==> src/rtl/raster_scan_counter_pkg.sv <==
// Shared constants for the raster scan counter:
// FSM encoding, default widths and VGA frame limits.
package scan_pkg;

    localparam logic [0:0] ST_IDLE = 1'b0;
    localparam logic [0:0] ST_RUN  = 1'b1;

    localparam int XW_DEF = 10;
    localparam int YW_DEF = 10;

    localparam int X_LIM_VGA = 639;
    localparam int Y_LIM_VGA = 479;

endpackage

==> src/rtl/raster_scan_counter_if.sv <==
// Control/pixel bundle between the control FSM, the scan
// counter and the per-pixel pipeline.
interface raster_scan_counter_if
    import scan_pkg::*;
#(
    parameter int XW = XW_DEF,
    parameter int YW = YW_DEF
);

    logic          clk_en;
    logic          pause;
    logic          start;
    logic          abort;
    logic          continuous;
    logic [XW-1:0] x_lim;
    logic [YW-1:0] y_lim;
    logic [XW-1:0] x;
    logic [YW-1:0] y;
    logic          busy;
    logic          line_tick;
    logic          frame_tick;
    logic          done;

    modport master (
        output clk_en, pause, start, abort, continuous,
        output x_lim, y_lim,
        input  x, y, busy, line_tick, frame_tick, done
    );

    modport slave (
        input  clk_en, pause, start, abort, continuous,
        input  x_lim, y_lim,
        output x, y, busy, line_tick, frame_tick, done
    );

endinterface

==> src/rtl/raster_scan_counter_axis_counter.sv <==
// One axis of the raster walk: counts 0..lim and wraps,
// with a clear that overrides the increment.
module axis_counter #(
    parameter int W = 10
) (
    input  logic         clk,
    input  logic         reset,
    input  logic         inc,
    input  logic         clear,
    input  logic [W-1:0] lim,
    output logic [W-1:0] q,
    output logic         at_lim
);

    logic [W-1:0] q_q;
    logic [W-1:0] q_d;

    assign at_lim = (q_q == lim);
    assign q      = q_q;

    always_comb begin
        q_d = q_q;
        if (clear) begin
            q_d = '0;
        end else if (inc) begin
            q_d = at_lim ? '0 : q_q + 1'b1;
        end
    end

    always_ff @(posedge clk) begin
        if (reset) begin
            q_q <= '0;
        end else begin
            q_q <= q_d;
        end
    end

endmodule

==> src/rtl/raster_scan_counter.sv <==
// Two-axis raster scan counter: IDLE/RUN FSM, per-frame
// limit latches, line/frame ticks and one-shot done pulse.
module raster_scan_counter
    import scan_pkg::*;
#(
    parameter int XW = XW_DEF,
    parameter int YW = YW_DEF
) (
    input  logic                  clk,
    input  logic                  reset,
    raster_scan_counter_if.slave  bus
);

    logic [0:0]    state_q;
    logic [0:0]    state_d;
    logic [XW-1:0] xl_q;
    logic [XW-1:0] xl_d;
    logic [YW-1:0] yl_q;
    logic [YW-1:0] yl_d;
    logic          done_q;
    logic          done_d;

    logic          run;
    logic          adv;
    logic          go;
    logic          kill;
    logic          frame_end;
    logic          relatch;
    logic          x_at;
    logic          y_at;
    logic [XW-1:0] x_q;
    logic [YW-1:0] y_q;

    assign run  = (state_q == ST_RUN);
    assign adv  = run & bus.clk_en & ~bus.pause;
    assign go   = ~run & bus.start & ~bus.abort;
    assign kill = run & bus.abort;

    // abort wins over a coincident frame-end advance
    assign frame_end = adv & x_at & y_at & ~bus.abort;
    assign relatch   = go | (frame_end & bus.continuous);

    always_comb begin
        state_d = state_q;
        if (go) begin
            state_d = ST_RUN;
        end else if (kill) begin
            state_d = ST_IDLE;
        end else if (frame_end & ~bus.continuous) begin
            state_d = ST_IDLE;
        end
    end

    always_comb begin
        xl_d   = relatch ? bus.x_lim : xl_q;
        yl_d   = relatch ? bus.y_lim : yl_q;
        done_d = frame_end & ~bus.continuous;
    end

    always_ff @(posedge clk) begin
        if (reset) begin
            state_q <= ST_IDLE;
            xl_q    <= '0;
            yl_q    <= '0;
            done_q  <= 1'b0;
        end else begin
            state_q <= state_d;
            xl_q    <= xl_d;
            yl_q    <= yl_d;
            done_q  <= done_d;
        end
    end

    axis_counter #(.W(XW)) u_x (
        .clk    (clk),
        .reset  (reset),
        .inc    (adv),
        .clear  (go | kill),
        .lim    (xl_q),
        .q      (x_q),
        .at_lim (x_at)
    );

    axis_counter #(.W(YW)) u_y (
        .clk    (clk),
        .reset  (reset),
        .inc    (adv & x_at),
        .clear  (go | kill),
        .lim    (yl_q),
        .q      (y_q),
        .at_lim (y_at)
    );

    assign bus.x          = x_q;
    assign bus.y          = y_q;
    assign bus.busy       = run;
    assign bus.line_tick  = run & x_at;
    assign bus.frame_tick = run & x_at & y_at;
    assign bus.done       = done_q;

endmodule

==> src/flat_wrapper.sv <==
// flat-port wrapper written by rule: the top's interface ports become plain ports
module raster_scan_counter_flat import scan_pkg::*;
#(
    parameter int XW = XW_DEF,
    parameter int YW = YW_DEF
)
  (clk, reset, bus_clk_en, bus_pause, bus_start, bus_abort, bus_continuous, bus_x_lim, bus_y_lim, bus_x, bus_y, bus_busy, bus_line_tick, bus_frame_tick, bus_done);
  raster_scan_counter_if #(.XW(XW), .YW(YW)) bus_i ();
  input  logic clk;
  input  logic reset;
  input wire logic [$bits(bus_i.clk_en)-1:0] bus_clk_en;
  input wire logic [$bits(bus_i.pause)-1:0] bus_pause;
  input wire logic [$bits(bus_i.start)-1:0] bus_start;
  input wire logic [$bits(bus_i.abort)-1:0] bus_abort;
  input wire logic [$bits(bus_i.continuous)-1:0] bus_continuous;
  input wire logic [$bits(bus_i.x_lim)-1:0] bus_x_lim;
  input wire logic [$bits(bus_i.y_lim)-1:0] bus_y_lim;
  output wire logic [$bits(bus_i.x)-1:0] bus_x;
  output wire logic [$bits(bus_i.y)-1:0] bus_y;
  output wire logic [$bits(bus_i.busy)-1:0] bus_busy;
  output wire logic [$bits(bus_i.line_tick)-1:0] bus_line_tick;
  output wire logic [$bits(bus_i.frame_tick)-1:0] bus_frame_tick;
  output wire logic [$bits(bus_i.done)-1:0] bus_done;
  assign bus_i.clk_en = bus_clk_en;
  assign bus_i.pause = bus_pause;
  assign bus_i.start = bus_start;
  assign bus_i.abort = bus_abort;
  assign bus_i.continuous = bus_continuous;
  assign bus_i.x_lim = bus_x_lim;
  assign bus_i.y_lim = bus_y_lim;
  assign bus_x = bus_i.x;
  assign bus_y = bus_i.y;
  assign bus_busy = bus_i.busy;
  assign bus_line_tick = bus_i.line_tick;
  assign bus_frame_tick = bus_i.frame_tick;
  assign bus_done = bus_i.done;
  raster_scan_counter #(.XW(XW), .YW(YW)) u_core (.clk(clk), .reset(reset), .bus(bus_i));
endmodule
==> config.mk <==
export PLATFORM = ihp-sg13g2
export DESIGN_NAME = raster_scan_counter_flat
export DESIGN_NICKNAME = d
export VERILOG_FILES = /design/src/rtl/raster_scan_counter_pkg.sv /design/src/rtl/raster_scan_counter_if.sv /design/src/rtl/raster_scan_counter_axis_counter.sv /design/src/rtl/raster_scan_counter.sv /design/src/flat_wrapper.sv
export SDC_FILE = /design/constraint.sdc
export NUM_CORES = 1
export LEC_CHECK = 0
export BUFFER_PORTS_ARGS = -buffer_cell sg13g2_buf_2
export CAP_MARGIN = 20
export CELL_PAD_IN_SITES_DETAIL_PLACEMENT = 0
export CELL_PAD_IN_SITES_GLOBAL_PLACEMENT = 2
export CORE_MARGIN = 20
export CORE_UTILIZATION = 36
export DETAILED_ROUTE_END_ITERATION = 16
export PLACE_DENSITY = 0.93
export SLEW_MARGIN = 10
export SYNTH_ARGS = -nofsm -noshare
export SYNTH_HDL_FRONTEND = slang
export SYNTH_SLANG_ARGS = --single-unit
==> constraint.sdc <==
create_clock -name clk -period 1.6 [get_ports clk]
set_input_delay 0.08 -clock clk [delete_from_list [all_inputs] [get_ports clk]]
set_output_delay 0.08 -clock clk [all_outputs]
set_load 0.02 [all_outputs]
# Yosys cells after proc, flatten, opt, wreduce, memory -nomap -nowiden

Cells that the tools add are included.

Bitwise operators: 18
Mux-type cells: 5
Reductions and logical operators: 2
Equality and inequality tests: 2
$add $sub $neg: 2

Operator list:

| cell                                          | number |
|---|---|
| adder 10 x 1 -> 10 bit, second input constant | 2 |
| equality test 10 bit                          | 2 |
| two-way mux 10 bit                            | 2 |
| bitwise AND 1 bit                             | 12 |
| NOT 1 bit                                     | 4 |
| two-way mux 1 bit                             | 3 |
| nonzero test 3 bit                            | 1 |
| OR 1 bit                                      | 2 |
| OR reduction 2 bit                            | 1 |

Flip-flop bits (word level): 42
Input port bits: 27
Word-level logic and storage cells: 35
Output and inout port bits: 24

# Logic depth before layout (Yosys ltp)

Gate-level depths: netlist (run 1).

Word-level depth: 9
Gate-level depth with buffers: 7
Gate-level depth less buffers: 6

# By module

Synthesis (run 1) repeated with hierarchy kept, for this count alone.

Cell total of the unflattened synthesis: 239
Area total of the unflattened synthesis: 4213.0 sq um

Modules (own cells, without submodules):

| module              | times used | sequential area each (sq um) | area each (sq um) | cells an instance |
|---|---|---|---|---|
| axis_counter        | 2          | 489.9                        | 1075.9            | 66 |
| raster_scan_counter | 1          | 1077.8                       | 2061.2            | 107 |

# Least setup slack after synthesis (run 1)

Ideal clock, no wire load.

Kind: reg2reg
Start: register u_core.u_x.q_q[6] (netlist: u_core.u_x.q[6])
End: register u_core.u_y.q_q[9] (netlist: u_core.u_y.q[9])
Setup time: 0.122 ns
Cell stages (with the launch flop): 8
Buffers on the path: 1
Slack: 0.320 ns
Period minus slack after synthesis: 1.280 ns
Required time: 1.478 ns
Data arrival time: 1.158 ns
Cells stage by stage: dfrbpq_1 -> xnor2_1 -> nand4_1 -> nor4_2 -> buf_2 -> nand4_1 -> xor2_1 -> nor2_1

Longest elaborated chain between the ends: 2

RTL lines:

| item                     | RTL line                               | text |
|---|---|---|
| start: declaration       | raster_scan_counter_axis_counter.sv:15 | `logic [W-1:0] q_q;` |
| start signal: assignment | raster_scan_counter_axis_counter.sv:34 | `q_q <= q_d;` |
| equality test 10 bit     | raster_scan_counter_axis_counter.sv:18 | `assign at_lim = (q_q == lim);` |
| bitwise AND 1 bit        | raster_scan_counter.sv:87              | `.inc (adv & x_at),` |
| end signal: assignment   | raster_scan_counter_axis_counter.sv:34 |  |
| end: declaration         | raster_scan_counter_axis_counter.sv:15 |  |

Every way passes these cells.
A chain may end at the register's enable or synchronous reset.

# Worst setup path in the final report (run 1)

Start: register u_core.u_y.q_q[6] (netlist: u_core.u_y.q[6])
End: register u_core.yl_q[9]

Longest elaborated chain between the ends: 5

RTL lines:

| item                            | RTL line                               | text |
|---|---|---|
| equality test 10 bit            | raster_scan_counter_axis_counter.sv:18 |  |
| bitwise AND 1 bit (2 in series) | raster_scan_counter.sv:40              | `assign frame_end = adv & x_at & y_at & ~bus.abort;` |
| bitwise AND 1 bit               | raster_scan_counter.sv:41              | `assign relatch = go \| (frame_end & bus.continuous);` |
| OR 1 bit                        | raster_scan_counter.sv:41              |  |
| end signal: assignment          | raster_scan_counter.sv:69              | `yl_q <= yl_d;` |
| end: declaration                | raster_scan_counter.sv:18              | `logic [YW-1:0] yl_q;` |

Every way passes these cells.

==> qor.csv, run 1 <==
metric,value,unit
setup violators final,0,
CTS tree,built,
Port Buffers,50,
GRT overflow,0,
Avg Vias per Cell,4.86,
Die Span Y,144,um
post-synth top area share,0.530,
tap cells,0,
Nets,374,
leading area contributor after synthesis,dfrbpq_1,
Commonest cells post-synth,"42 x dfrbpq_1, 32 x nand2_1, 25 x nand2b_1, 23 x nor2_1",
sequential area share after synthesis,0.530,
final wirelength,7.23,mm
Via Count,1706,
"Data arrival, critical path",1.54,ns
CTS H-Tree Depth,3,
worst slew pin tran,0.266,ns
run status,completed,
Starting Density,0.381,
# diodes,0,
WP data required,1.71,ns
fin crit period,1.43,ns
Final period util,0.895,
Leakage,341,nW
hpwl dp,5.92,mm
"Avg Cell Area, Syn",17.0,sq um
post-DR wirelength/cell,20.6,um
worst-path fanout max,8,
worst hold slack,0.0279,ns
initial DRC count,61,
antenna violations before repair,0,
ratio of cells with drive above 1 in the final layout,0.194,
DRC,0,
worst vdd ir,0.00936,V
#FFs+latches synth,42,
synthesized area,3880,sq um
startpoint type of the worst setup path,flop,
Pwr per Cell Area,418,nW/um^2
synth warn,1,
reg2reg setup slack,0.17,ns
Crit Path Category,flop to flop,
root buffer cell,buf_4,
post-synthesis cell type count,23,
Fin. Hold Viols,0,
most common cell in the netlist,dfrbpq_1,
ys flop type,dfrbpq_1,
Max Fclk,698,MHz
Slew Limit Fails,0,
post-route ant nets,0,
die area,20700,sq um
Post CTS Setup Buffer Count,0,
vias in the first global route,1841,
Worst Reg-to-Reg Cells,8,
synth top area cells,"dfrbpq_1 53%, xnor2_1 8.2%, nand2_1 6.0%, xor2_1 6.0%, nand2b_1 5.8%",
# rows,26,
setup tns final,0,ns
RSZ-0062 raised after global routing,false,
CP endpoint kind,flop,
TritonRoute pass-1 iters,4,
RePlAce Congestion,0.478,
I/O Pins,51,
GRT Util Overall,0.0510,
worst skew pair latency,0.23,ns
clock sink count,42,
TritonCTS Buffers,9,
Die Wd,144,um
Layout area overhead,26.8,%
max_cap viols,0,
first-pass GRT wire length,11.4,mm
Hold Crit Class,input port to flop,
core area,10200,sq um
Post-Syn Instances,228,
Slew Limit Headroom,0.894,
worst clock skew,0.00657,ns
clock-pin transition on the worst setup and hold timing paths,0.05,ns
Worst Hold Depth,3,
hold-fix buffers at CTS,0,
Clock Path Buffers,2,
max-fanout violation count,0,
largest net degree at the start of global routing,9,
[kinds of logic after synthesis]
family,share of synthesized area
other,0.00187
xor gates and xnor gates,0.142
AOI/OAI and AO/OA,0.0560
buffers and inverters,0.0196
DFF,0.530
and+or+nand+nor,0.251
[worst paths after layout]
check,startpoint,endpoint
max,u_core.u_y.q[6]$_SDFFE_PP0P_,u_core.yl_q[9]$_SDFFE_PP0P_
min,bus_y_lim[7],u_core.yl_q[7]$_SDFFE_PP0P_
max reg2reg,u_core.u_y.q[6]$_SDFFE_PP0P_,u_core.yl_q[9]$_SDFFE_PP0P_
min reg2reg,u_core.xl_q[5]$_SDFFE_PP0P_,u_core.xl_q[5]$_SDFFE_PP0P_
[worst max-delay path, stage by stage (launching register included)]
cell	delay, ns
dfrbpq_1	0.23
xnor2_1	0.11
nand4_1	0.16
nor4_1	0.20
a21oi_1	0.22
buf_1	0.18
buf_1	0.11
nand2_1	0.04
a21oi_1	0.06
[sequential cells by signal (all words and copies together) (netlist names)]
register / count
u_core.u_x.q: 10
u_core.u_y.q: 10
u_core.xl_q: 10
u_core.yl_q: 10
u_core.bus.busy: 1
u_core.bus.done: 1
[area by class of cell]
class	instances	area (sq um)
Clock buffer	9	131
Clock inverter	6	32.7
Inverter	2	10.9
Fill cell	642	5260
Tie cell	42	305
Timing Repair Buffer	75	642
Sequential cell	42	2060
Multi-Input combinational cell	175	1740
[timing repair]
action	in CTS	in global routing
setup endpoints to repair	0	17
endpoints found under the hold margin	0	0
resized for setup	0	5
[report_power, final]
part	total (mW)	internal (mW)	switching [mW]
Sequential	1.46	1.45	0.0100
Clock	0.462	0.218	0.244
Combinational	0.143	0.0638	0.0793
Total	2.06	1.73	0.333
[through the flow]
stage               power [mW]  instances  area (sq um)  utilization  setup WS [ns]
global route              2.13        351          4930        0.483         0.0253
CTS                       2.08        351          4920        0.483         0.0905
global placement          1.61        336          4750        0.467          0.129
detailed placement        1.62        336          4750        0.467          0.107
finish                    2.06        351          4930        0.483          0.167
floorplan                 1.56        269          4180            -          0.320
[layer usage]
| layer | routed length (um) | share of wire | global-route usage | vias up |
|---|---|---|---|---|
| Metal1 | - | - | - | 979 |
| Metal2 | 3960 | 0.55 | 0.129 | 723 |
| Metal3 | 3260 | 0.45 | 0.0810 | 4 |
| Metal4 | 11 | 0.0015 | 0 | 0 |
| Metal5 | 0 | 0 | 0 | - |
[cells in the final DEF (no fill, tap or decap), drive strengths merged]
cell type   n
nand4       7
xnor2      22
buf        84
nand3       9
dfrbpq     42
or3         1
tiehi      42
xor2       16
nor4        2
nand3b      1
and2        4
nor2       25
nand2      32
and4        2
o21ai       2
nor3        2
a21oi      22
nor2b       3
inv         8
nand2b     25
No activity file was read; power rests on OpenSTA's default activity.
==> run 2: changes to the inputs <==
- CORE_ASPECT_RATIO: not set -> 1.5
- CORE_UTILIZATION: 36 -> 38
- PLACE_DENSITY: 0.93 -> 0.95
- clock period: 1.6 -> 1.7 ns (I/O delays scaled with it)
==> run 2 against run 1 <==
Net effect: non-clock buffer count is 2 lower; via count is 1.2% lower; total power is 5.4% lower; sequential power is 6% lower; clock skew is 0.0017 ns lower; register-to-register slack better by 0.07 ns; routed wire length is 2.6% higher; final cell count is 0.57% lower; critical path depth stayed put; sequential share of layout area is 0.058 points lower; worst setup slack better by 0.0027 ns.
==> qor.csv, run 2 (synthesized netlist as in run 1, its figures left out) <==
metric,value,unit,change
# diodes,0,,unchanged
tap cells,0,,unchanged
Nets,372,,-0.53%
"most common cell after layout, fill and taps aside",buf_2,,
antenna violations before repair,0,,unchanged
die area,20100,sq um,-3.0%
setup violators final,0,,unchanged
clock sink count,42,,unchanged
Worst Hold Depth,3,,unchanged
Max Fclk,654,MHz,
# rows,32,,+23%
Via Count,1686,,-1.2%
GRT overflow,0,,unchanged
first-pass GRT wire length,11.6,mm,+1.4%
worst skew pair latency,0.23,ns,about the same
Final WS setup,0.170,ns,+0.00275 ns
Hold Startpoint,bus_y_lim[3],,
Leakage,326,nW,-4.5%
worst clock skew,0.00483,ns,-0.00174 ns
worst slew pin tran,0.195,ns,-0.0707 ns
Layout area overhead,26.8,%,about the same
I/O Pins,51,,unchanged
worst vdd ir,0.00297,V,-68%
CTS H-Tree Depth,3,,unchanged
Slew Limit Fails,0,,unchanged
Slew Limit Headroom,0.922,,+0.0282
"commonest cells after routing, fill and taps aside","54 x buf_2, 42 x dfrbpq_1, 42 x tiehi",,
core area,9930,sq um,-2.6%
Port Buffers,50,,unchanged
Crit Path Category,flop to output port,,
Starting Density,0.391,,+0.0100
run status,completed,,
reg2reg setup slack,0.24,ns,+0.07 ns
TritonCTS Buffers,9,,unchanged
final wirelength,7.42,mm,+2.6%
post-DR wirelength/cell,21.3,um,+3.1%
Pwr per Cell Area,396,nW/um^2,-5.3%
"Data arrival, critical path",1.44,ns,-0.10 ns
Die Wd,123,um,-15%
GRT Util Overall,0.0537,,+0.00265
r2r startpoint,u_core.u_x.q[4]$_SDFFE_PP0P_,,
Fin. Hold Viols,0,,unchanged
Avg Vias per Cell,4.83,,-0.61%
Non-Filler Instances,349,,-0.57%
worst hold slack,0.0258,ns,-0.00208 ns
r2r endpoint,u_core.xl_q[6]$_SDFFE_PP0P_,,
WP data required,1.62,ns,-0.09 ns
Die Span Y,164,um,+14%
Final period util,0.900,,
Place WS,0.182,ns,+0.0752 ns
max_cap viols,0,,unchanged
root buffer cell,buf_4,,
max-fanout violation count,0,,unchanged
ratio of cells with drive above 1 in the final layout,0.192,,-0.00176
initial DRC count,71,,+16%
Hold Path Sink,u_core.yl_q[3]$_SDFFE_PP0P_,,
fin crit period,1.53,ns,
largest net degree at the start of global routing,9,,unchanged
RePlAce Congestion,0.510,,+6.7%
CTS tree,built,,
Clock Path Buffers,2,,unchanged
TritonRoute pass-1 iters,4,,unchanged
setup tns final,0,ns,unchanged
post-layout util,0.496,,+0.0125
post-route ant nets,0,,unchanged
startpoint type of the worst setup path,flop,,
Hold Crit Class,input port to flop,,
DRC,0,,unchanged
vias in the first global route,1784,,-3.1%
CP endpoint kind,output port,,
Placed Instances,332,,-1.2%
worst-path fanout max,8,,unchanged
hpwl dp,6.06,mm,+2.3%
RSZ-0062 raised after global routing,false,,
clock-pin transition on the worst setup and hold timing paths,0.05,ns,about the same
Worst Reg-to-Reg Cells,9,,+1
-- run 2: routing by layer --
metal	vias up	share of wire	wire length, um	track usage
Metal2	703	0.61	4510	0.153
Metal1	977	-	-	-
Metal5	-	0	0	0
Metal3	6	0.39	2870	0.0738
Metal4	0	0.0059	44	0
-- run 2: how the worst max path moves through the flow --
| stage | from | end | slack, ns | cells past startpoint |
|---|---|---|---|---|
| after global routing | u_core.u_x.q[6]$_SDFFE_PP0P_ | bus_frame_tick | 0.004 | 8 |
| final | u_core.u_x.q[4]$_SDFFE_PP0P_ | bus_frame_tick | 0.17 | 8 |
| after detailed placement | u_core.u_x.q[6]$_SDFFE_PP0P_ | u_core.u_y.q[6]$_SDFFE_PP0P_ | 0.18 | 8 |
| after floorplan | u_core.u_x.q[6]$_SDFFE_PP0P_ | u_core.u_y.q[9]$_SDFFE_PP0P_ | 0.42 | 7 |
| after global placement | u_core.u_x.q[6]$_SDFFE_PP0P_ | u_core.u_y.q[9]$_SDFFE_PP0P_ | 0.23 | 8 |
| after CTS | u_core.u_x.q[6]$_SDFFE_PP0P_ | bus_frame_tick | 0.005 | 8 |
-- run 2: what timing repair did --
item                                   CTS  global route
endpoints found under the hold margin    1             0
setup buffers                            0             1
hold buffers                             1             0
gates resized for setup                  0             1
setup endpoints to repair                0             2
-- run 2: metrics by stage --
stage	total power, mW	instance area, sq um
floorplan	1.47	4180
global placement	1.52	4740
detailed placement	1.52	4740
CTS	1.97	4920
global route	2.03	4920
finish	1.95	4920
-- run 2: final cells by class --
cell class	instances	area, sq um
Sequential cell	42	2060
Fill cell	614	5000
Multi-Input combinational cell	175	1740
Tie cell	42	305
Clock inverter	6	32.7
Clock buffer	9	131
Inverter	2	10.9
Timing Repair Buffer	73	644
-- run 2: power by group --
part | switching (mW) | internal [mW] | total, mW
clock | 0.236 | 0.205 | 0.441
combinational | 0.0754 | 0.0630 | 0.138
sequential | 0.0105 | 1.36 | 1.37
total | 0.322 | 1.63 | 1.95
-- run 2: worst max-delay path, cell delays in order (launching register included) --
cell and delay [ns]:
dfrbpq_1 0.25, xnor2_1 0.12, nand3_1 0.11, nor4_2 0.19, buf_1 0.13, buf_2 0.13
nand2_1 0.09, nor2_1 0.07, buf_2 0.11
==> run 3: changes to the inputs <==
--- a/config.mk
+++ b/config.mk
@@ -6,5 +6,4 @@
 export NUM_CORES = 1
 export LEC_CHECK = 0
-export BUFFER_PORTS_ARGS = -buffer_cell sg13g2_buf_2
 export CAP_MARGIN = 20
 export CELL_PAD_IN_SITES_DETAIL_PLACEMENT = 0
@@ -12,6 +11,7 @@
 export CORE_ASPECT_RATIO = 1.5
 export CORE_MARGIN = 20
-export CORE_UTILIZATION = 38
+export CORE_UTILIZATION = 43
 export DETAILED_ROUTE_END_ITERATION = 16
+export DONT_BUFFER_PORTS = 1
 export PLACE_DENSITY = 0.95
 export SLEW_MARGIN = 10
==> constraint.sdc (replaced) <==
create_clock -name clk -period 1.7 [get_ports clk]
set_input_delay 0.34 -clock clk [delete_from_list [all_inputs] [get_ports clk]]
set_output_delay 0.34 -clock clk [all_outputs]
set_load 0.02 [all_outputs]
==> run 3 against run 2 <==
Net effect: global-route usage increased by 0.41 points; die area shrank 8.4%; routed wire length is 2.3% lower; clock-buffer cell count unchanged; combinational power is 23% lower; worst setup slack lost 0.011 ns; largest cell class unchanged; highest routed layer unchanged.
==> qor.csv, run 3 (synthesized netlist as in run 1, its figures left out) <==
metric,value,unit,change
Fillers,537,,-13%
TritonRoute pass-1 iters,4,,unchanged
max_cap viols,0,,unchanged
Pwr per Cell Area,427,nW/um^2,+7.8%
Crit Path Category,flop to output port,,
Finished Cell Area,4480,sq um,-9.0%
Final period util,0.906,,+0.00619
critical path's top delay family,simple AND/OR/NAND/NOR gates,,
"commonest cells after routing, fill and taps aside","42 x tiehi, 41 x dfrbpq_1, 32 x nand2_1",,
ratio of cells with drive above 1 in the final layout,0.0462,,-0.146
post-route ant nets,0,,unchanged
tap cells,0,,unchanged
# diodes,0,,unchanged
Via Count,1596,,-5.3%
worst-path fanout max,4,,-4
CP max stage cell,dfrbpq_1,,
GRT Util Overall,0.0578,,+0.00408
clock share of power,0.229,,+0.003
clock-pin transition on the worst setup and hold timing paths,0.05,ns,about the same
vias in the first global route,1607,,-9.9%
RSZ-0062 raised after global routing,false,,
Port Buffers,0,,-100%
Fin. Hold Viols,0,,unchanged
setup violators final,0,,unchanged
Layout area overhead,15.4,%,
cells along the critical path,xnor2_1 > nand4_1 > or3_1 > nor2_2,,
Nets,326,,-12%
Die Span Y,156,um,-4.5%
Int Pwr,1.61,mW,-1.3%
worst slew pin tran,0.285,ns,+0.0897 ns
Comb pwr share,0.055,,-0.016
core area,8760,sq um,-12%
Avg Vias per Cell,5.27,,+9.0%
run status,completed,,
setup tns final,0,ns,unchanged
Placement Cell Area,4300,sq um,-9.2%
sw frac,0.160,,-0.00461
worst skew pair latency,0.23,ns,about the same
switching pwr,0.307,mW,-4.6%
root buffer cell,buf_4,,
Max Fclk,649,MHz,-0.68%
initial DRC count,68,,-4.2%
worst vdd ir,0.00410,V,+38%
CTS H-Tree Depth,3,,unchanged
"Data arrival, critical path",1.20,ns,-0.24 ns
GRT overflow,0,,unchanged
Starting Density,0.443,,+0.0520
post-DR wirelength/cell,23.9,um,+13%
startpoint type of the worst setup path,flop,,
CP endpoint kind,output port,,
Leakage,276,nW,-15%
WP data required,1.36,ns,-0.26 ns
die area,18400,sq um,-8.4%
CTS tree,built,,
largest net degree at the start of global routing,23,,+14
Placed Instances,286,,-14%
Critical path buffers and inverters,0,,-3
Clock Path Buffers,2,,unchanged
Slew Limit Headroom,0.886,,-0.0358
hpwl dp,5.82,mm,-4.0%
RePlAce Congestion,0.506,,-0.71%
worst clock skew,0.00290,ns,-0.00193 ns
max-fanout violation count,0,,unchanged
Non-Filler Instances,303,,-13%
Die Wd,118,um,-4.0%
DRC,0,,unchanged
I/O Pins,51,,unchanged
Register Area,2060,sq um,about the same
clock sink count,42,,unchanged
# rows,30,,-6.3%
first-pass GRT wire length,11.0,mm,-4.9%
fin crit period,1.54,ns,+0.0105 ns
"most common cell after layout, fill and taps aside",tiehi,,
antenna violations before repair,0,,unchanged
Hold Crit Class,input port to flop,,
Slew Limit Fails,0,,unchanged
max incr delay on CP,0.29,ns,+0.04 ns
TritonCTS Buffers,9,,unchanged
final wirelength,7.25,mm,-2.3%
area of the multi-input gates,1750,sq um,+0.21%
Seq pwr share,0.716,,+0.013
[run 3: power by group through the flow]
stage	clock [mW]	sequential [mW]	combinational [mW]
2_1_floorplan	0	1.39	0.0832
3_3_place_gp	0	1.39	0.0996
3_5_place_dp	0	1.39	0.101
4_1_cts	0.454	1.37	0.102
5_1_grt	0.492	1.37	0.121
6_report	0.438	1.37	0.106
[run 3: timing repair]
| action | 4_1_cts | 5_1_grt |
|---|---|---|
| endpoints found under the setup margin | 1 | 11 |
| hold buffers | 0 | 0 |
| gates resized for setup | 1 | 1 |
| setup buffers | 0 | 2 |
| pin swaps | 1 | 1 |
[run 3: area by class of cell]
| type | count | share of cell area |
|---|---|---|
| flip-flops and latches | 42 | 0.460 |
| clock inverters | 6 | 0.00729 |
| clock buffers | 9 | 0.0291 |
| multi-input cells | 175 | 0.390 |
| inverters | 2 | 0.00243 |
| repair buffers | 27 | 0.0437 |
| tie cells | 42 | 0.0680 |
[run 3: worst reg2reg max path: cells and delay by family, from the launching register on]
family,cells,stage delay (ns)
simple gates,3,0.48
compound gates,2,0.30
flops,1,0.29
buf+inv,1,0.19
xor+xnor,1,0.13
[run 3: stage by stage]
stage	hold WS (ns)	total power [mW]	worst slack [ns]	util
3_3_place_gp	0.287	1.49	0.193	0.490
2_1_floorplan	0.281	1.47	0.255	-
5_1_grt	0.145	1.98	0.00951	0.511
3_5_place_dp	0.291	1.49	0.147	0.490
6_report	0.158	1.91	0.160	0.511
4_1_cts	0.159	1.93	0.0391	0.510
[run 3: final timing paths]
check	startpoint	endpoint	slack, ns	cells past startpoint
setup / recovery	u_core.u_y.q[5]$_SDFFE_PP0P_	bus_frame_tick	0.16	4
hold / removal	reset	u_core.yl_q[6]$_SDFFE_PP0P_	0.16	1
setup reg to reg	u_core.u_y.q[5]$_SDFFE_PP0P_	u_core.yl_q[4]$_SDFFE_PP0P_	0.20	7
hold reg to reg	u_core.xl_q[6]$_SDFFE_PP0P_	u_core.xl_q[6]$_SDFFE_PP0P_	0.30	2
[run 3: routing by layer]
layer,share of wire,wire [um],up-vias,GRT usage
Metal4,0.0070,51,0,0
Metal5,0,0,-,0
Metal3,0.39,2810,14,0.0783
Metal2,0.61,4390,697,0.165
Metal1,-,-,885,-
